The PDK used here is IHP SG13G2 with a modified .lib file: the timing, capacitance and power values were changed, while the .lef, .gds and wire RC files are unchanged. All results below are for the modified .lib, and differ from what the original PDK gives.

`src/rtl/dp_ram_pkg.sv`:
```
// rtl/dp_ram_pkg.sv - shared types, constants and helpers for dp_ram_be
package dp_ram_pkg;

    typedef enum logic {
        READ_FIRST  = 1'b0,
        WRITE_FIRST = 1'b1
    } read_mode_e;

    localparam int CNT_W = 16;

    // Address width for a given depth; a single-word RAM still needs one bit.
    function automatic int addr_w(input int depth);
        return (depth > 1) ? $clog2(depth) : 1;
    endfunction

endpackage

```
`src/rtl/dp_ram_port_out.sv`:
```
// rtl/dp_ram_port_out.sv - per-port read data / valid pipeline with optional output register
module dp_ram_port_out
    import dp_ram_pkg::*;
#(
    parameter int WIDTH   = 16,
    parameter int OUT_REG = 0
) (
    input  logic             clk,
    input  logic             rst_n,
    input  logic             rd_req,
    input  logic             in_range,
    input  logic [WIDTH-1:0] rd_word,
    output logic [WIDTH-1:0] data_out,
    output logic             valid
);

    logic             s1_valid;
    logic [WIDTH-1:0] s1_data;

    // First stage: capture the read word (zero for out-of-range) and hold it between reads
    always_ff @(posedge clk or negedge rst_n) begin
        if (!rst_n) begin
            s1_valid <= 1'b0;
            s1_data  <= '0;
        end else begin
            s1_valid <= rd_req;
            if (rd_req) begin
                s1_data <= in_range ? rd_word : '0;
            end
        end
    end

    generate
        if (OUT_REG != 0) begin : g_out_reg
            logic             s2_valid;
            logic [WIDTH-1:0] s2_data;

            // Second stage: delay by one more cycle; reset drops any read still in flight
            always_ff @(posedge clk or negedge rst_n) begin
                if (!rst_n) begin
                    s2_valid <= 1'b0;
                    s2_data  <= '0;
                end else begin
                    s2_valid <= s1_valid;
                    if (s1_valid) begin
                        s2_data <= s1_data;
                    end
                end
            end

            assign data_out = s2_data;
            assign valid    = s2_valid;
        end else begin : g_out_direct
            assign data_out = s1_data;
            assign valid    = s1_valid;
        end
    endgenerate

endmodule

```
`src/rtl/dp_ram_be.sv`:
```
// rtl/dp_ram_be.sv - true dual-port RAM with byte enables, read-during-write mode and collision counter
module dp_ram_be
    import dp_ram_pkg::*;
#(
    parameter  int DEPTH     = 8,
    parameter  int WIDTH     = 16,
    parameter  int READ_MODE = 0,
    parameter  int OUT_REG   = 0,
    localparam int ADDR_W    = addr_w(DEPTH),
    localparam int BE_W      = WIDTH / 8
) (
    input  logic              clk,
    input  logic              rst_n,

    input  logic              en_a,
    input  logic              w_en_a,
    input  logic [BE_W-1:0]   be_a,
    input  logic [ADDR_W-1:0] addr_a,
    input  logic [WIDTH-1:0]  data_in_a,
    output logic [WIDTH-1:0]  data_out_a,
    output logic              valid_a,

    input  logic              en_b,
    input  logic              w_en_b,
    input  logic [BE_W-1:0]   be_b,
    input  logic [ADDR_W-1:0] addr_b,
    input  logic [WIDTH-1:0]  data_in_b,
    output logic [WIDTH-1:0]  data_out_b,
    output logic              valid_b,

    output logic              collision,
    output logic [CNT_W-1:0]  collision_cnt
);

    localparam bit WR_FIRST = (READ_MODE == int'(WRITE_FIRST));
    localparam logic [CNT_W-1:0] CNT_MAX = {CNT_W{1'b1}};

    logic [WIDTH-1:0] mem [DEPTH];

    logic             in_range_a, in_range_b;
    logic             wr_a, wr_b, rd_a, rd_b;
    logic             same_addr, coll_now;
    logic [WIDTH-1:0] cur_a, cur_b;
    logic [WIDTH-1:0] merged_a, merged_b;
    logic [WIDTH-1:0] rd_word_a, rd_word_b;

    assign in_range_a = 32'(addr_a) < 32'(DEPTH);
    assign in_range_b = 32'(addr_b) < 32'(DEPTH);

    // Out-of-range writes are dropped here so they never touch memory or count as collisions
    assign wr_a = en_a & w_en_a & in_range_a;
    assign wr_b = en_b & w_en_b & in_range_b;
    assign rd_a = en_a & ~w_en_a;
    assign rd_b = en_b & ~w_en_b;

    assign same_addr = (addr_a == addr_b);
    assign coll_now  = wr_a & wr_b & same_addr & (|(be_a & be_b));

    // Byte-lane writes; port A is applied last so it owns any byte both ports enable
    always_ff @(posedge clk) begin
        for (int i = 0; i < BE_W; i++) begin
            if (wr_b && be_b[i]) begin
                mem[addr_b][8*i +: 8] <= data_in_b[8*i +: 8];
            end
            if (wr_a && be_a[i]) begin
                mem[addr_a][8*i +: 8] <= data_in_a[8*i +: 8];
            end
        end
    end

    assign cur_a = mem[addr_a];
    assign cur_b = mem[addr_b];

    // Word at addr_a as it will look after this edge's writes (A wins over B per byte)
    always_comb begin
        merged_a = cur_a;
        for (int i = 0; i < BE_W; i++) begin
            if (wr_b && same_addr && be_b[i]) begin
                merged_a[8*i +: 8] = data_in_b[8*i +: 8];
            end
            if (wr_a && be_a[i]) begin
                merged_a[8*i +: 8] = data_in_a[8*i +: 8];
            end
        end
    end

    // Word at addr_b as it will look after this edge's writes (A wins over B per byte)
    always_comb begin
        merged_b = cur_b;
        for (int i = 0; i < BE_W; i++) begin
            if (wr_b && be_b[i]) begin
                merged_b[8*i +: 8] = data_in_b[8*i +: 8];
            end
            if (wr_a && same_addr && be_a[i]) begin
                merged_b[8*i +: 8] = data_in_a[8*i +: 8];
            end
        end
    end

    assign rd_word_a = WR_FIRST ? merged_a : cur_a;
    assign rd_word_b = WR_FIRST ? merged_b : cur_b;

    dp_ram_port_out #(
        .WIDTH   (WIDTH),
        .OUT_REG (OUT_REG)
    ) u_port_out_a (
        .clk      (clk),
        .rst_n    (rst_n),
        .rd_req   (rd_a),
        .in_range (in_range_a),
        .rd_word  (rd_word_a),
        .data_out (data_out_a),
        .valid    (valid_a)
    );

    dp_ram_port_out #(
        .WIDTH   (WIDTH),
        .OUT_REG (OUT_REG)
    ) u_port_out_b (
        .clk      (clk),
        .rst_n    (rst_n),
        .rd_req   (rd_b),
        .in_range (in_range_b),
        .rd_word  (rd_word_b),
        .data_out (data_out_b),
        .valid    (valid_b)
    );

    // Collision pulse and saturating counter, both updated on the colliding edge
    always_ff @(posedge clk or negedge rst_n) begin
        if (!rst_n) begin
            collision     <= 1'b0;
            collision_cnt <= '0;
        end else begin
            collision <= coll_now;
            if (coll_now && (collision_cnt != CNT_MAX)) begin
                collision_cnt <= collision_cnt + CNT_W'(1);
            end
        end
    end

endmodule

```
`config.mk`:
```
export PLATFORM = ihp-sg13g2
export DESIGN_NAME = dp_ram_be
export DESIGN_NICKNAME = d
export VERILOG_FILES = /design/src/rtl/dp_ram_pkg.sv /design/src/rtl/dp_ram_port_out.sv /design/src/rtl/dp_ram_be.sv
export SDC_FILE = /design/constraint.sdc
export NUM_CORES = 1
export LEC_CHECK = 0
export BUFFER_PORTS_ARGS = -buffer_cell sg13g2_buf_4
export CAP_MARGIN = 20
export CORE_MARGIN = 25
export CORE_UTILIZATION = 45
export CTS_CLUSTER_DIAMETER = 80
export DETAILED_ROUTE_END_ITERATION = 10
export GPL_ROUTABILITY_DRIVEN = 0
export LIB_FILES = /design/modified/sg13g2_stdcell_typ_1p20V_25C.lib
export PLACE_DENSITY = 0.67
export SYNTH_ARGS = -nofsm -noshare
export SYNTH_HDL_FRONTEND = slang
export SYNTH_SLANG_ARGS = --single-unit
```
`constraint.sdc`:
```
create_clock -name clk -period 1.5 [get_ports clk]
set_input_delay 0.225 -clock clk [delete_from_list [all_inputs] [get_ports clk]]
set_output_delay 0.225 -clock clk [all_outputs]
set_load 0.02 [all_outputs]
```
`ihp-sg13g2_excerpts/config.mk`:
```
# From ihp-sg13g2/config.mk (excerpt)
# A value set with ?= is a default, which the design's own settings replace.
export DONT_USE_CELLS += \
sg13g2_lgcp_1 \
sg13g2_sighold \
sg13g2_slgcp_1 \
sg13g2_dfrbp_2
export IO_PLACER_V ?= Metal2
export IO_PLACER_H ?= Metal3
export CORE_MARGIN ?= 17.5
export PLACE_DENSITY ?= 0.65
export MIN_ROUTING_LAYER    ?= Metal2
export MAX_ROUTING_LAYER    ?= Metal5
```
`ihp-sg13g2_excerpts/tech.lef`:
```
# From ihp-sg13g2/lef/sg13g2_tech.lef (excerpt)
LAYER Metal1
  TYPE ROUTING ;
  DIRECTION HORIZONTAL ;
  PITCH 0.42 ;
  WIDTH 0.16 ;
END Metal1
LAYER Metal2
  TYPE ROUTING ;
  DIRECTION VERTICAL ;
  PITCH 0.48 ;
  WIDTH 0.20 ;
END Metal2
LAYER Metal3
  TYPE ROUTING ;
  DIRECTION HORIZONTAL ;
  PITCH 0.42 ;
  WIDTH 0.20 ;
END Metal3
LAYER Metal4
  TYPE ROUTING ;
  DIRECTION VERTICAL ;
  PITCH 0.48 ;
  WIDTH 0.20 ;
END Metal4
LAYER Metal5
  TYPE ROUTING ;
  DIRECTION HORIZONTAL ;
  PITCH 0.42 ;
  WIDTH 0.20 ;
END Metal5
# From ihp-sg13g2/lef/sg13g2_stdcell.lef (excerpt)
SITE CoreSite
  CLASS CORE ;
  SIZE 0.48 BY 3.78 ;
END CoreSite
```
`ihp-sg13g2_excerpts/setRC.tcl`:
```
# From ihp-sg13g2/setRC.tcl (excerpt)
# kohm/um and pF/um, for estimates until the routed wires are extracted.
set_layer_rc -layer Metal2 -resistance 2.53519E-03 -capacitance 1.69121E-04
set_layer_rc -layer Metal3 -resistance 1.54329E-03 -capacitance 1.82832E-04
set_layer_rc -layer Metal4 -resistance 6.31424E-04 -capacitance 1.66454E-04
set_layer_rc -layer Metal5 -resistance 6.84051E-04 -capacitance 8.57431E-05
set_wire_rc -signal -resistance 2.07259E-03 -capacitance 1.73072E-04
set_wire_rc -clock -resistance 2.48603E-03 -capacitance 1.44812E-04
```
`ihp-sg13g2_excerpts/modified/cells.lib`:
```
/* modified .lib (not the original values) */
/* Excerpt of the modified library that the flow read. It holds, for a selection of cell families,
   the type with the most instances after synthesis (run 1). Some cells of the worst setup path
   after synthesis (run 1) are included. Delay tables are given for some arcs of that path, cut to
   the rows and columns near its slews and loads. Of an arc's conditions, only those that set its
   delay on the path are kept. The other tables are samples, cut to their first index points. Other
   cells, attributes and tables are omitted. */
/* /design/modified/sg13g2_stdcell_typ_1p20V_25C.lib (modified) */
library (sg13g2_stdcell_typ_1p20V_25C) {
  delay_model : table_lookup;
  capacitive_load_unit (1,pf);
  leakage_power_unit : "1pW";
  time_unit : "1ns";
  voltage_unit : "1V";
  nom_voltage : 1.2;
  power_lut_template (POWER_7x7ds1) {
    variable_1 : input_transition_time;
    variable_2 : total_output_net_capacitance;
  }
  lu_table_template (TIMING_DELAY_7x7ds1) {
    variable_1 : input_net_transition;
    variable_2 : total_output_net_capacitance;
  }
  power_lut_template (passive_POWER_7x1ds1) {
    variable_1 : input_transition_time;
  }
  cell (sg13g2_a22oi_1) {
    area : 10.8486;
    cell_leakage_power : 112.481;
    pin (Y) {
      direction : "output";
      function : "!((A1*A2)+(B1*B2))";
      timing () {
        related_pin : "A1";
        timing_sense : negative_unate;
        timing_type : combinational;
        cell_rise (TIMING_DELAY_7x7ds1) {
          index_1 ("0.0186, 0.0966");
          index_2 ("0.001, 0.0234");
          values ( \
            "0.0356897, 0.122463", \
            "0.0541385, 0.144445" \
          );
        }
      }
      internal_power () {
        related_pin : "B2";
        rise_power (POWER_7x7ds1) {
          index_1 ("0.0186, 0.0966, 0.174");
          index_2 ("0.001, 0.0234, 0.039");
          values ( \
            "0.00216907, 0.00237389, 0.002364", \
            "0.0019471, 0.00218435, 0.00223499", \
            "0.00199103, 0.00216808, 0.00216093" \
          );
        }
      }
    }
    pin (A1) {
      direction : "input";
      capacitance : 0.00366226;
    }
    pin (A2) {
      direction : "input";
      capacitance : 0.00365291;
    }
    pin (B1) {
      direction : "input";
      capacitance : 0.00358469;
    }
    pin (B2) {
      direction : "input";
      capacitance : 0.00355816;
    }
  }
  cell (sg13g2_and2_1) {
    area : 9.072;
    cell_leakage_power : 100.455;
    pin (X) {
      direction : "output";
      function : "(A*B)";
    }
    pin (A) {
      direction : "input";
      capacitance : 0.00358501;
    }
    pin (B) {
      direction : "input";
      capacitance : 0.00357593;
    }
  }
  cell (sg13g2_and4_2) {
    area : 16.3296;
    pin (X) {
      direction : "output";
      function : "(A*B*C*D)";
      timing () {
        related_pin : "D";
        timing_sense : positive_unate;
        timing_type : combinational;
        cell_rise (TIMING_DELAY_7x7ds1) {
          index_1 ("0.174, 0.3294, 0.6408");
          index_2 ("0.001, 0.0468, 0.078");
          values ( \
            "0.248876, 0.363017, 0.417339", \
            "0.288228, 0.405293, 0.460137", \
            "0.349795, 0.473102, 0.529416" \
          );
        }
      }
    }
    pin (A) {
      direction : "input";
      capacitance : 0.00334687;
    }
    pin (B) {
      direction : "input";
      capacitance : 0.00351454;
    }
    pin (C) {
      direction : "input";
      capacitance : 0.00351145;
    }
    pin (D) {
      direction : "input";
      capacitance : 0.00352091;
    }
  }
  cell (sg13g2_buf_1) {
    area : 7.2576;
    cell_leakage_power : 52.9522;
    pin (X) {
      direction : "output";
      function : "A";
      timing () {
        related_pin : "A";
        timing_sense : positive_unate;
        timing_type : combinational;
        cell_rise (TIMING_DELAY_7x7ds1) {
          index_1 ("0.0186, 0.0966");
          index_2 ("0.001, 0.0234");
          values ( \
            "0.0467188, 0.108396", \
            "0.0779958, 0.140274" \
          );
        }
      }
    }
    pin (A) {
      direction : "input";
      capacitance : 0.00307821;
    }
  }
  cell (sg13g2_dfrbpq_1) {
    area : 48.9888;
    cell_leakage_power : 403.308;
    pin (Q) {
      direction : "output";
      function : "IQ";
      timing () {
        related_pin : "CLK";
        timing_sense : non_unate;
        timing_type : rising_edge;
        cell_rise (TIMING_DELAY_7x7ds1) {
          index_1 ("0.0186, 0.0966, 0.174");
          index_2 ("0.0234, 0.039");
          values ( \
            "0.241496, 0.28871", \
            "0.283075, 0.330416", \
            "0.310923, 0.358251" \
          );
        }
      }
    }
    pin (CLK) {
      direction : "input";
      capacitance : 0.00321283;
      internal_power () {
        rise_power (passive_POWER_7x1ds1) {
          index_1 ("0.0186, 0.0966");
          values ( \
            "0.0101631, 0.00980766" \
          );
        }
      }
    }
    pin (D) {
      direction : "input";
      capacitance : 0.00164676;
    }
    pin (RESET_B) {
      direction : "input";
      capacitance : 0.00590053;
    }
    ff (IQ,IQN) {
      clear : "RESET_B'";
      clocked_on : "CLK";
      next_state : "D";
    }
  }
  cell (sg13g2_inv_1) {
    area : 5.4432;
    cell_leakage_power : 37.1719;
    pin (Y) {
      direction : "output";
      function : "!(A)";
      timing () {
        related_pin : "A";
        timing_sense : negative_unate;
        timing_type : combinational;
        cell_rise (TIMING_DELAY_7x7ds1) {
          index_1 ("0.0186, 0.0966, 0.174");
          index_2 ("0.001, 0.0234");
          values ( \
            "0.0137783, 0.0568809", \
            "0.0266884, 0.0853439", \
            "0.0331377, 0.10789" \
          );
        }
      }
    }
    pin (A) {
      direction : "input";
      capacitance : 0.00395708;
    }
  }
  cell (sg13g2_mux2_1) {
    area : 18.144;
    cell_leakage_power : 179.827;
    pin (X) {
      direction : "output";
      function : "(!S*A0)+(S*A1)";
      timing () {
        related_pin : "A0";
        timing_sense : positive_unate;
        timing_type : combinational;
        cell_rise (TIMING_DELAY_7x7ds1) {
          index_1 ("0.0186, 0.0966, 0.174");
          index_2 ("0.001, 0.0234, 0.039");
          values ( \
            "0.0513233, 0.0972002, 0.126037", \
            "0.0743939, 0.120487, 0.149386", \
            "0.0900933, 0.136767, 0.165759" \
          );
        }
      }
      internal_power () {
        related_pin : "S";
        rise_power (POWER_7x7ds1) {
          index_1 ("0.0186, 0.0966");
          index_2 ("0.001, 0.0234, 0.039");
          values ( \
            "0.00807833, 0.00841706, 0.00844153", \
            "0.00799703, 0.00831859, 0.00837057" \
          );
        }
      }
    }
    pin (A0) {
      direction : "input";
      capacitance : 0.00330885;
    }
    pin (A1) {
      direction : "input";
      capacitance : 0.00343269;
    }
    pin (S) {
      direction : "input";
      capacitance : 0.00600987;
    }
  }
  cell (sg13g2_nand2_1) {
    area : 7.2576;
    cell_leakage_power : 45.4975;
    pin (Y) {
      direction : "output";
      function : "!(A*B)";
    }
    pin (A) {
      direction : "input";
      capacitance : 0.0032611;
    }
    pin (B) {
      direction : "input";
      capacitance : 0.00336528;
    }
  }
  cell (sg13g2_nand4_1) {
    area : 10.8864;
    pin (Y) {
      direction : "output";
      function : "!(A*B*C*D)";
      timing () {
        related_pin : "B";
        timing_sense : negative_unate;
        timing_type : combinational;
        cell_fall (TIMING_DELAY_7x7ds1) {
          index_1 ("0.0186, 0.0966, 0.174");
          index_2 ("0.001, 0.0234");
          values ( \
            "0.0512807, 0.179423", \
            "0.0699152, 0.202482", \
            "0.0831859, 0.224348" \
          );
        }
      }
    }
    pin (A) {
      direction : "input";
      capacitance : 0.00324426;
    }
    pin (B) {
      direction : "input";
      capacitance : 0.00340168;
    }
    pin (C) {
      direction : "input";
      capacitance : 0.00342285;
    }
    pin (D) {
      direction : "input";
      capacitance : 0.00338925;
    }
  }
  cell (sg13g2_nor2_1) {
    area : 7.2576;
    cell_leakage_power : 67.168;
    pin (Y) {
      direction : "output";
      function : "!(A+B)";
    }
    pin (A) {
      direction : "input";
      capacitance : 0.00443939;
    }
    pin (B) {
      direction : "input";
      capacitance : 0.00426183;
    }
  }
  cell (sg13g2_nor3_1) {
    area : 9.072;
    pin (Y) {
      direction : "output";
      function : "!(A+B+C)";
      timing () {
        related_pin : "B";
        timing_sense : negative_unate;
        timing_type : combinational;
        cell_fall (TIMING_DELAY_7x7ds1) {
          index_1 ("0.0966, 0.174");
          index_2 ("0.001, 0.0234");
          values ( \
            "0.0521985, 0.11601", \
            "0.0671028, 0.149183" \
          );
        }
      }
    }
    pin (A) {
      direction : "input";
      capacitance : 0.00439603;
    }
    pin (B) {
      direction : "input";
      capacitance : 0.0044125;
    }
    pin (C) {
      direction : "input";
      capacitance : 0.00423219;
    }
  }
  cell (sg13g2_o21ai_1) {
    area : 9.072;
    cell_leakage_power : 56.988;
    pin (Y) {
      direction : "output";
      function : "!((A1+A2)*B1)";
      timing () {
        related_pin : "A1";
        timing_sense : negative_unate;
        timing_type : combinational;
        cell_rise (TIMING_DELAY_7x7ds1) {
          index_1 ("0.0186, 0.0966, 0.174");
          index_2 ("0.001, 0.0234, 0.039");
          values ( \
            "0.0501311, 0.16772, 0.248238", \
            "0.0715112, 0.192024, 0.272754", \
            "0.085413, 0.212824, 0.293849" \
          );
        }
      }
    }
    pin (A1) {
      direction : "input";
      capacitance : 0.00502361;
    }
    pin (A2) {
      direction : "input";
      capacitance : 0.00497749;
    }
    pin (B1) {
      direction : "input";
      capacitance : 0.00478235;
    }
  }
  cell (sg13g2_or2_1) {
    area : 9.072;
    cell_leakage_power : 50.5538;
    pin (X) {
      direction : "output";
      function : "(A+B)";
      timing () {
        related_pin : "A";
        timing_sense : positive_unate;
        timing_type : combinational;
        cell_rise (TIMING_DELAY_7x7ds1) {
          index_1 ("0.0186, 0.0966, 0.174");
          index_2 ("0.001, 0.0234, 0.039");
          values ( \
            "0.062567, 0.135799, 0.184009", \
            "0.103819, 0.177631, 0.225901", \
            "0.130422, 0.205199, 0.253423" \
          );
        }
      }
    }
    pin (A) {
      direction : "input";
      capacitance : 0.00244406;
    }
    pin (B) {
      direction : "input";
      capacitance : 0.00227415;
    }
  }
  cell (sg13g2_tiehi) {
    area : 7.2576;
    cell_leakage_power : 42.3883;
    pin (L_HI) {
      direction : "output";
      function : "1";
    }
  }
  cell (sg13g2_xnor2_1) {
    area : 14.5152;
    cell_leakage_power : 116.86;
    pin (Y) {
      direction : "output";
      function : "!(A^B)";
    }
    pin (A) {
      direction : "input";
      capacitance : 0.00668993;
    }
    pin (B) {
      direction : "input";
      capacitance : 0.00605509;
    }
  }
  cell (sg13g2_xor2_1) {
    area : 14.5152;
    pin (X) {
      direction : "output";
      function : "(A^B)";
      timing () {
        related_pin : "B";
        timing_sense : positive_unate;
        timing_type : combinational;
        when : "!A";
        cell_fall (TIMING_DELAY_7x7ds1) {
          index_1 ("0.0186, 0.0966");
          index_2 ("0.001, 0.0234");
          values ( \
            "0.0672005, 0.117757", \
            "0.0931077, 0.144863" \
          );
        }
      }
    }
    pin (A) {
      direction : "input";
      capacitance : 0.00683687;
    }
    pin (B) {
      direction : "input";
      capacitance : 0.00611138;
    }
  }
}
```
# results with the modified .lib
=== Use of the excerpt's cells after synthesis (run 1) ===
{| class="wikitable"
|+ Instances and area
! library cell !! number !! area (um2)
|-
| mux2_1 || 323 || 5860.5
|-
| dfrbpq_1 || 179 || 8769.0
|-
| a22oi_1 || 55 || 596.7
|-
| buf_1 || 51 || 370.1
|-
| nor2_1 || 30 || 217.7
|-
| inv_1 || 27 || 147.0
|-
| nand2_1 || 19 || 137.9
|-
| o21ai_1 || 18 || 163.3
|-
| and2_1 || 13 || 117.9
|-
| xnor2_1 || 12 || 174.2
|-
| nand4_1 || 10 || 108.9
|-
| nor3_1 || 4 || 36.3
|-
| xor2_1 || 3 || 43.5
|-
| or2_1 || 3 || 27.2
|-
| and4_2 || 1 || 16.3
|-
| tiehi || 1 || 7.3
|-
| other types (20) || 204 || 2601.8
|-
| total || 953 || 19395.7
|}

=== Slew, load and delay along the worst setup path after synthesis (run 1) ===
No wires, ideal clock.

* Kind: reg2reg
* Launch clock arrival: 0.0000 ns

{| class="wikitable"
|+ Arc by arc
! library cell !! arc !! transitions !! slew at the input (ns) !! fanout !! output load (pF) !! cell delay (ns) !! output arrival (ns)
|-
| dfrbpq_1 || CLK to Q || rise to rise || 0.0000 || 5 || 0.0375 || 0.2743 || 0.2743
|-
| and4_2 || D to X || rise to rise || 0.1741 || 4 || 0.0169 || 0.2886 || 0.5629
|-
| nand4_1 || B to Y || rise to fall || 0.0807 || 2 || 0.0164 || 0.1568 || 0.7197
|-
| nor2_2 || A to Y || fall to rise || 0.1608 || 6 || 0.0266 || 0.1565 || 0.8761
|-
| nor3_1 || B to Y || rise to fall || 0.1288 || 1 || 0.0060 || 0.0744 || 0.9505
|-
| xor2_1 || B to X || fall to fall || 0.0484 || 1 || 0.0017 || 0.0786 || 1.0291
|}

* Arrival: 1.0291 ns
* Required time: 1.3638 ns
* Setup slack: 0.3346 ns

# results with the modified .lib
==> flow_metrics.tcl, run 1 <==
set metrics [dict create \
    peakVddDrop_mv 9.64 \
    tritoncts "built" \
    synth_top_area_share 0.452 \
    timing.rr.start "collision_cnt[0]$_DFFE_PN0P_" \
    ioPinCount 99 \
    fp-row-count 54 \
    num_antenna_cells 0 \
    grt_max_degree 17 \
    taps 0 \
    syn_inst 953 \
    crit_start "collision_cnt[0]$_DFFE_PN0P_" \
    slew_headroom 0.824 \
    clk_latency_ns 0.41 \
    drt_first_pass_iters 5 \
    routed-via-count 8651 \
    finalCritPeriodShare 0.820 \
    die_h_um 258 \
    finalClockSkew_ns 0.0282 \
    cpPeakStageDelay_ns 0.30 \
    hold_path.startpoint "data_in_a[12]" \
    remaining_drc_errors 0 \
    worst_ep_required_time_ns 1.77 \
    synth_ff_type "dfrbpq_1" \
    layout-drive-gt1-share 0.196 \
    nFillCells 2272 \
    outcome "finished, violations left" \
    grt_pass1_vias 8734 \
    startpoint_type "flop" \
    setup-violations-final 0 \
    worst_slew_pin_slew_ns 0.441 \
    synth_top_cell_by_area "dfrbpq_1" \
    fmax_mhz 813 \
    maxCapViolCount 0 \
    die_width_um 258 \
    cts-resized-gates 0 \
    cts_inserted_buffers 49 \
    final_core_util 0.564 \
    drt_iter0_drc 620 \
    synth.distinct_cells 36 \
    ys_ff_latch 179 \
    ff_latch_area_um2 8770 \
    crit_chain "and4_2, nand4_1, nor2_2, nand3b_1, xnor2_1" \
    ys_top_cells_by_area "dfrbpq_1 45%, mux2_1 30%, a22oi_1 3.1%" \
    finalSetupTns_ns 0 \
    ant_nets 0 \
    crit_path_max_fanout 6 \
    dieArea_um2 66400 \
    wl_um 49500 \
    cts-root-buf "buf_8" \
    crit_arrival_ns 1.50 \
    critPathCaptureType "flop" \
    grt_usage 0.0982 \
    cts_buffer_depth 3 \
    hold_viol 0 \
    port_buffers 98 \
    slew_viol_final 0 \
    gr-total-overflow 0 \
    fanout_violations 1 \
    cp_slowest_cell "and4_2" \
    multi_input_area_um2 9610 \
    rsz0062_at_grt "no" \
    critPathKind "flop to flop" \
    via_per_inst 6.71 \
    fin_crit_ns 1.23 \
    path_clk_slew_ns 0.03 \
    p_leak_nw 935 \
    nets 1326 \
    grt_pass1_wl_um 71200 \
    avgRoutedWirePerCell_um 38.4 \
    hold_class "primary input to flop" \
    violations "fanout limit" \
    dp_hpwl_um 36400 \
    seq_area_frac_synth 0.452 \
    syn-cell-area_um2 19400 \
    cts_setup_buffers 0 \
    start_util 0.459 \
    core-area_um2 42200 \
    p_per_area_nw_per_um2 633 \
    hold_slack_ns 0.0331 \
    ys_warn_count 1 \
    total_power_mw 15.1 \
    area_delta_synth_final_pct 22.8 \
    antenna_found_initial 0 \
    synth_area_per_cell_um2 20.4 \
    ctsHoldBuffers 15 \
    h-tree-depth 5 \
    cts.sinks 179 \
]
[cell usage after synthesis (12+ instances only)]
cell type / n
buf_1: 51
xnor2_1: 12
mux2_1: 323
nor2_2: 21
and2_1: 13
nor2_1: 30
a221oi_1: 31
a21oi_1: 47
o21ai_1: 18
dfrbpq_1: 179
buf_2: 18
nor2b_1: 13
nand2_1: 19
inv_1: 27
a22oi_1: 55
[final timing paths]
path	endpoint	slack, ns	depth (start not counted)
setup / recovery	collision_cnt[1]$_DFFE_PN0P_	0.27	5
hold / removal	mem[1][12]$_DFFE_PP_	0.03	2
setup reg to reg	collision_cnt[1]$_DFFE_PN0P_	0.27	5
hold reg to reg	u_port_out_b.data_out[5]$_DFFE_PN0P_	0.29	2
max in group asynchronous	u_port_out_a.data_out[14]$_DFFE_PN0P_	0.66	3
min in group asynchronous	u_port_out_b.valid$_DFF_PN0_	0.38	2
[report_power, final]
group | internal [mW] | switching (mW)
clock | 2.75 | 1.88
sequential | 7.23 | 0.708
combinational | 1.37 | 1.14
[sequential cells by signal, indices dropped and copies added, names as in the netlist]
signal and cells:
u_port_out_b.valid 1, mem 128, u_port_out_a.data_out 16, u_port_out_b.data_out 16, collision 1, u_port_out_a.valid 1, collision_cnt 16
[layout by cell type (no fill, tap or decap), types with 13 or more instances in the layout]
cell type / Yosys / routed
nor2_1: 30 / 30
buf_2: 18 / 51
nand2_1: 19 / 19
tiehi: 1 / 128
a221oi_1: 31 / 31
buf_4: 8 / 105
buf_16: 0 / 16
a22oi_1: 55 / 55
buf_1: 51 / 68
and2_1: 13 / 13
nor2_2: 21 / 21
o21ai_1: 18 / 18
buf_8: 8 / 35
inv_1: 27 / 27
nor2b_1: 13 / 13
a21oi_1: 47 / 47
mux2_1: 323 / 323
dlygate4sd3_1: 0 / 19
dfrbpq_1: 179 / 179
[metrics by stage]
step	cell area (µm²)	std cells	setup WS, ns
2_1_floorplan	20300	1080	0.335
3_3_place_gp	21900	1208	0.157
3_5_place_dp	21900	1208	0.172
4_1_cts	23800	1285	0.273
5_1_grt	23800	1289	0.211
6_report	23800	1289	0.270
[routing by layer]
layer / up-vias / share of wire / wire (µm) / GRT usage
Metal1: 4174 / - / - / -
Metal4: 23 / 0.062 / 3060 / 0.00408
Metal2: 4032 / 0.46 / 22600 / 0.226
Metal3: 422 / 0.48 / 23600 / 0.169
Metal5: - / 0.0036 / 177 / 0
[logic make-up after synthesis]
family                    synth area share
AOI/OAI and AO/OA                   0.0903
xor gates and xnor gates            0.0112
buffers and inverters               0.0519
DFF                                  0.452
muxes                                0.316
other                             0.000374
and+or+nand+nor                     0.0782
[worst max-delay path, delay by kind of cell, from the launching register on]
family	cells	cell delay, ns
XOR/XNOR	1	0.08
flip-flops	1	0.26
AND/OR/NAND/NOR	4	0.74
[area by class of cell]
class	instances	share of cell area
Tie cell	128	0.0390
Sequential cell	179	0.368
Clock buffer	62	0.0681
Timing Repair Buffer	232	0.114
Multi-Input combinational cell	658	0.404
Inverter	30	0.00708
(Power assumes the default switching activity.)
==> inputs of run 2 (changes only) <==
==> constraint.sdc (replaced) <==
create_clock -name clk -period 1.2 [get_ports clk]
set_input_delay 0.18 -clock clk [delete_from_list [all_inputs] [get_ports clk]]
set_output_delay 0.18 -clock clk [all_outputs]
set_load 0.02 [all_outputs]
# results with the modified .lib
==> run 2 against run 1 <==
Against the previous run: the flow still finishes with violations (fanout limit); combinational power up 30%; via count up 0.71%; register-to-register slack worse by 0.21 ns; worst setup slack worse by 0.21 ns; sequential power up 25%; clock power up 25%; flip-flop and latch count unchanged; hold slack better by 0.0068 ns; maximum frequency up 8.2%; global-route usage up 0.22 points; sequential share of layout area down 1.6 points; non-clock buffer count up 57; critical endpoint is now collision_cnt[9]$_DFFE_PN0P_; highest routed layer unchanged.
==> flow_metrics.tcl, run 2 (synthesis gave the netlist of run 1 again) <==
set metrics [dict create \
    wl_um 50500 \
    routed-via-count 8712 \
    die_width_um 258 \
    critPathKind "flop to flop" \
    violations "fanout limit" \
    r2r_cells 5 \
    switchingPower_mw 4.73 \
    grt_pass1_vias 9032 \
    layout-drive-gt1-share 0.215 \
    via_per_inst 6.47 \
    die_h_um 258 \
    worst_slew_pin_slew_ns 0.298 \
    grt_pass1_wl_um 73200 \
    p_per_area_nw_per_um2 763 \
    avgRoutedWirePerCell_um 37.5 \
    hold_slack_ns 0.0399 \
    r2r-end "collision_cnt[9]$_DFFE_PN0P_" \
    power.combinational.fraction 0.172 \
    switching_share 0.249 \
    clk_latency_ns 0.41 \
    setup_slack_ns 0.0628 \
    drt_first_pass_iters 5 \
    tritoncts "built" \
    top_layer_used "Metal5" \
    cts_setup_buffers 0 \
    hold_path.startpoint "data_in_b[6]" \
    core-area_um2 42200 \
    ioPinCount 99 \
    largest_reg_flops 128 \
    crit_path_max_fanout 4 \
    cts_inserted_buffers 49 \
    hold_viol 0 \
    min_to "mem[4][6]$_DFFE_PP_" \
    grt_usage 0.100 \
    remaining_drc_errors 0 \
    rsz0062_at_grt "no" \
    slew_headroom 0.881 \
    antenna_found_initial 0 \
    start_util 0.459 \
    layout_common_cells "323 x mux2_1, 178 x dfrbpq_1, 128 x tiehi" \
    path_clk_slew_ns 0.03 \
    port_buffers 98 \
    finalClockSkew_ns 0.0225 \
    startpoint_type "flop" \
    timing.rr.start "collision_cnt[2]$_DFFE_PN0P_" \
    outcome "finished, violations left" \
    grt_max_degree 17 \
    dp_hpwl_um 37400 \
    cts.sinks 179 \
    finalCritPeriodShare 0.948 \
    route.layer.metal2.wl_um 23300 \
    metal3_length_um 24300 \
    internal_power_mw 14.3 \
    slew_viol_final 0 \
    ant_nets 0 \
    maxCapViolCount 0 \
    nets 1383 \
    hold_depth 3 \
    h-tree-depth 5 \
    cts_buffer_depth 3 \
    clockPowerShare 0.306 \
    crit_arrival_ns 1.41 \
    peakVddDrop_mv 18.8 \
    routed-wl-metal4_um 2890 \
    final_common_cell "mux2_1" \
    drt_iter0_drc 691 \
    p_leak_nw 909 \
    hold_class "primary input to flop" \
    seqPwrFrac 0.522 \
    worst_ep_required_time_ns 1.47 \
    dp_slack_ns -0.185 \
    fp-row-count 54 \
    num_antenna_cells 0 \
    max_flop_register "mem" \
    reg2reg_slack_ns 0.06 \
    critPathCaptureType "flop" \
    fanout_violations 1 \
    area_delta_synth_final_pct 28.3 \
    fin_crit_ns 1.14 \
    cts-root-buf "buf_8" \
    taps 0 \
    dieArea_um2 66400 \
    gr-total-overflow 0 \
    fmax_mhz 879 \
    setup-violations-final 0 \
]
## run 2: worst max path at each step
stage / start / end / cells after the start
2_1_floorplan: collision_cnt[0]$_DFFE_PN0P_ / collision_cnt[5]$_DFFE_PN0P_ / 5
3_3_place_gp: w_en_b / collision_cnt[3]$_DFFE_PN0P_ / 7
3_5_place_dp: addr_b[0] / u_port_out_b.data_out[13]$_DFFE_PN0P_ / 10
4_1_cts: collision_cnt[2]$_DFFE_PN0P_ / collision_cnt[9]$_DFFE_PN0P_ / 5
5_1_grt: collision_cnt[8]$_DFFE_PN0P_ / collision_cnt[6]$_DFFE_PN0P_ / 6
6_report: collision_cnt[2]$_DFFE_PN0P_ / collision_cnt[9]$_DFFE_PN0P_ / 5
## run 2: power groups by stage
| stage | clock network (mW) | registers, mW | logic, mW |
|---|---|---|---|
| final | 5.81 | 9.92 | 3.26 |
| after global routing | 6.13 | 10.0 | 3.53 |
| after CTS | 5.83 | 9.91 | 3.22 |
| after detailed placement | 0 | 9.96 | 3.14 |
| after global placement | 0 | 9.94 | 3.07 |
| after floorplan | 0 | 9.70 | 2.21 |
## run 2: layout make-up
cell class / instances / area [µm²]
fillers: 2127 / 17300
inverters: 30 / 169
flip-flops and latches: 179 / 8770
clock buffers: 62 / 1620
tie cells: 128 / 929
repair buffers: 289 / 3790
multi-input cells: 658 / 9610
## run 2: layer usage
layer,global-route usage,vias to the layer above
Metal1,-,4295
Metal2,0.226,4062
Metal3,0.174,350
Metal4,0.00698,5
Metal5,0,-
## run 2: through the flow
| stage | setup TNS, ns | std cells | area [µm²] | power [mW] | utilization |
|---|---|---|---|---|---|
| finish | 0 | 1346 | 24900 | 19.0 | 0.590 |
| floorplan | 0 | 1080 | 20300 | 11.9 | - |
| global route | 0 | 1346 | 24900 | 19.7 | 0.590 |
| global placement | 0 | 1255 | 22800 | 13.0 | 0.540 |
| CTS | 0 | 1337 | 24700 | 19.0 | 0.586 |
| detailed placement | -1.02 | 1256 | 22800 | 13.1 | 0.540 |
## run 2: what timing repair did
action                                 4_1_cts  5_1_grt
setup endpoints to repair                    0        1
endpoints found under the hold margin      130       55
gates resized for setup                      0        1
hold buffers                                19        9
## run 2: worst max-delay path, stage by stage (launching register included)
cell and delay (ns):
dfrbpq_1 0.23, and4_2 0.27, nand2_2 0.08, nor4_2 0.22
nand4_1 0.13, xnor2_1 0.09
==> inputs of run 3 (changes only) <==
--- a/config.mk
+++ b/config.mk
@@ -7,13 +7,15 @@
 export LEC_CHECK = 0
 export BUFFER_PORTS_ARGS = -buffer_cell sg13g2_buf_4
 export CAP_MARGIN = 20
+export CELL_PAD_IN_SITES_DETAIL_PLACEMENT = 1
+export CELL_PAD_IN_SITES_GLOBAL_PLACEMENT = 2
 export CORE_MARGIN = 25
-export CORE_UTILIZATION = 45
+export CORE_UTILIZATION = 43
 export CTS_CLUSTER_DIAMETER = 80
 export DETAILED_ROUTE_END_ITERATION = 10
 export GPL_ROUTABILITY_DRIVEN = 0
 export LIB_FILES = /design/modified/sg13g2_stdcell_typ_1p20V_25C.lib
-export PLACE_DENSITY = 0.67
+export PLACE_DENSITY = 0.85
 export SYNTH_ARGS = -nofsm -noshare
 export SYNTH_HDL_FRONTEND = slang
 export SYNTH_SLANG_ARGS = --single-unit
# results with the modified .lib
==> run 3 against run 2 <==
Against the previous run: the flow still finishes with violations (fanout limit); maximum frequency barely moved; via count is essentially flat; routed wire length rose by 7.5%; core utilization decreased by 2.8 points; count of clock-buffer cells in the layout stayed put; worst setup slack about the same; register-to-register slack hardly changed; critical path type unchanged; largest power group unchanged.
==> flow_metrics.tcl, run 3 (synthesis gave the netlist of run 1 again) <==
set metrics [dict create \
    area_delta_synth_final_pct 27.4 \
    tritoncts "built" \
    critPathKind "flop to flop" \
    routed-via-count 8704 \
    fin_crit_ns 1.14 \
    grt_pass1_vias 9305 \
    setup-violations-final 0 \
    die_width_um 262 \
    die_h_um 262 \
    crit_path_max_fanout 4 \
    antenna_found_initial 0 \
    start_util 0.441 \
    drt_iter0_drc 575 \
    dp_hpwl_um 40100 \
    largest_reg_flops 128 \
    core-area_um2 44000 \
    worst_ep_required_time_ns 1.47 \
    port_buffers 98 \
    dieArea_um2 68900 \
    gr-total-overflow 0 \
    hold_path.startpoint "data_in_b[2]" \
    cts.sinks 179 \
    reg2reg_slack_ns 0.06 \
    via_per_inst 6.51 \
    avgRoutedWirePerCell_um 40.6 \
    hold_class "primary input to flop" \
    crit_start "collision_cnt[0]$_DFFE_PN0P_" \
    h-tree-depth 5 \
    peakVddDrop_mv 18.0 \
    final_common_cell "mux2_1" \
    total_power_mw 19.1 \
    nFillCells 2687 \
    remaining_drc_errors 0 \
    maxCapViolCount 0 \
    hold_viol 0 \
    nets 1373 \
    fp-row-count 55 \
    min_to "mem[1][2]$_DFFE_PP_" \
    fmax_mhz 879 \
    grt_pass1_wl_um 78100 \
    num_antenna_cells 0 \
    cts_inserted_buffers 49 \
    place_area_um2 22600 \
    ioPinCount 99 \
    fanout_violations 1 \
    hold_depth 3 \
    clk_latency_ns 0.41 \
    final_area_um2 24700 \
    layout_common_cells "323 x mux2_1, 179 x dfrbpq_1, 128 x tiehi" \
    wl_um 54300 \
    finalCritPeriodShare 0.948 \
    critPathCaptureType "flop" \
    grt_usage 0.103 \
    finalClockSkew_ns 0.0167 \
    cts_buffer_depth 3 \
    taps 0 \
    outcome "finished, violations left" \
    p_leak_nw 912 \
    p_per_area_nw_per_um2 774 \
    path_clk_slew_ns 0.04 \
    r2r-end "collision_cnt[9]$_DFFE_PN0P_" \
    worst_slew_pin_slew_ns 0.340 \
    slew_headroom 0.865 \
    slew_viol_final 0 \
    drt_first_pass_iters 5 \
    r2r_cells 5 \
    startpoint_type "flop" \
    layout-drive-gt1-share 0.205 \
    max_flop_register "mem" \
    crit_arrival_ns 1.41 \
    grt_max_degree 17 \
    timing.rr.start "collision_cnt[0]$_DFFE_PN0P_" \
    ant_nets 0 \
    cts-root-buf "buf_8" \
    violations "fanout limit" \
]
[run 3: changes by cell type in the layout (fill, tap and decap cells not counted)]
cell / delta
buf_1: +5
buf_2: -11
buf_4: +3
buf_8: -6
dfrbpq_1: +1
dfrbpq_2: -1
dlygate4sd3_1: -1
[run 3: layout make-up]
type | count | area, µm² | share of cell area
clock buffers | 62 | 1620 | 0.0656
inverters | 30 | 169 | 0.00683
multi-input cells | 658 | 9610 | 0.389
flip-flops and latches | 179 | 8770 | 0.355
tie cells | 128 | 929 | 0.0376
repair buffers | 279 | 3610 | 0.146
[run 3: worst max-delay path by stage]
stage          slack (ns)                                    end
2_1_floorplan        0.03           collision_cnt[5]$_DFFE_PN0P_
3_3_place_gp        -0.06  u_port_out_b.data_out[12]$_DFFE_PN0P_
3_5_place_dp        -0.06  u_port_out_b.data_out[12]$_DFFE_PN0P_
4_1_cts             0.001           collision_cnt[9]$_DFFE_PN0P_
5_1_grt            -0.004           collision_cnt[9]$_DFFE_PN0P_
6_report             0.06           collision_cnt[9]$_DFFE_PN0P_
[run 3: where the power goes]
group,internal [mW],switching (mW)
Clock,3.43,2.42
Sequential,9.03,0.952
Combinational,1.80,1.49
Total,14.3,4.86
[run 3: routing by layer]
metal / vias to the layer above / track usage / wire length (µm)
Metal2: 4197 / 0.231 / 26100
Metal4: 5 / 0.00545 / 1960
Metal3: 226 / 0.179 / 26200
Metal5: - / 0 / 41
Metal1: 4276 / - / -
[run 3: worst max-delay path, cell delays in order (launching register included)]
cell and delay (ns):
dfrbpq_1 0.20, and4_2 0.26, nand2_2 0.08, nor4_2 0.23, nand4_1 0.13, xnor2_1 0.10
[run 3: timing repair]
action                     CTS  global route
gates resized for setup      0             0
setup endpoints to repair    0             1
setup buffers                0             2
hold endpoints to repair   132             0
hold buffers                27             0
[run 3: metrics by stage]
stage / hold WS (ns) / setup TNS (ns) / worst slack (ns) / std cells / util
after floorplan: 0.286 / 0 / 0.0347 / 1080 / -
after detailed placement: 0.288 / -0.104 / -0.0643 / 1245 / 0.514
after global placement: 0.282 / -0.0710 / -0.0619 / 1245 / 0.514
final: 0.0339 / 0 / 0.0626 / 1336 / 0.562
after global routing: 0.00708 / -0.00392 / -0.00392 / 1336 / 0.562
after CTS: 0.00109 / 0 / 0.00143 / 1334 / 0.561
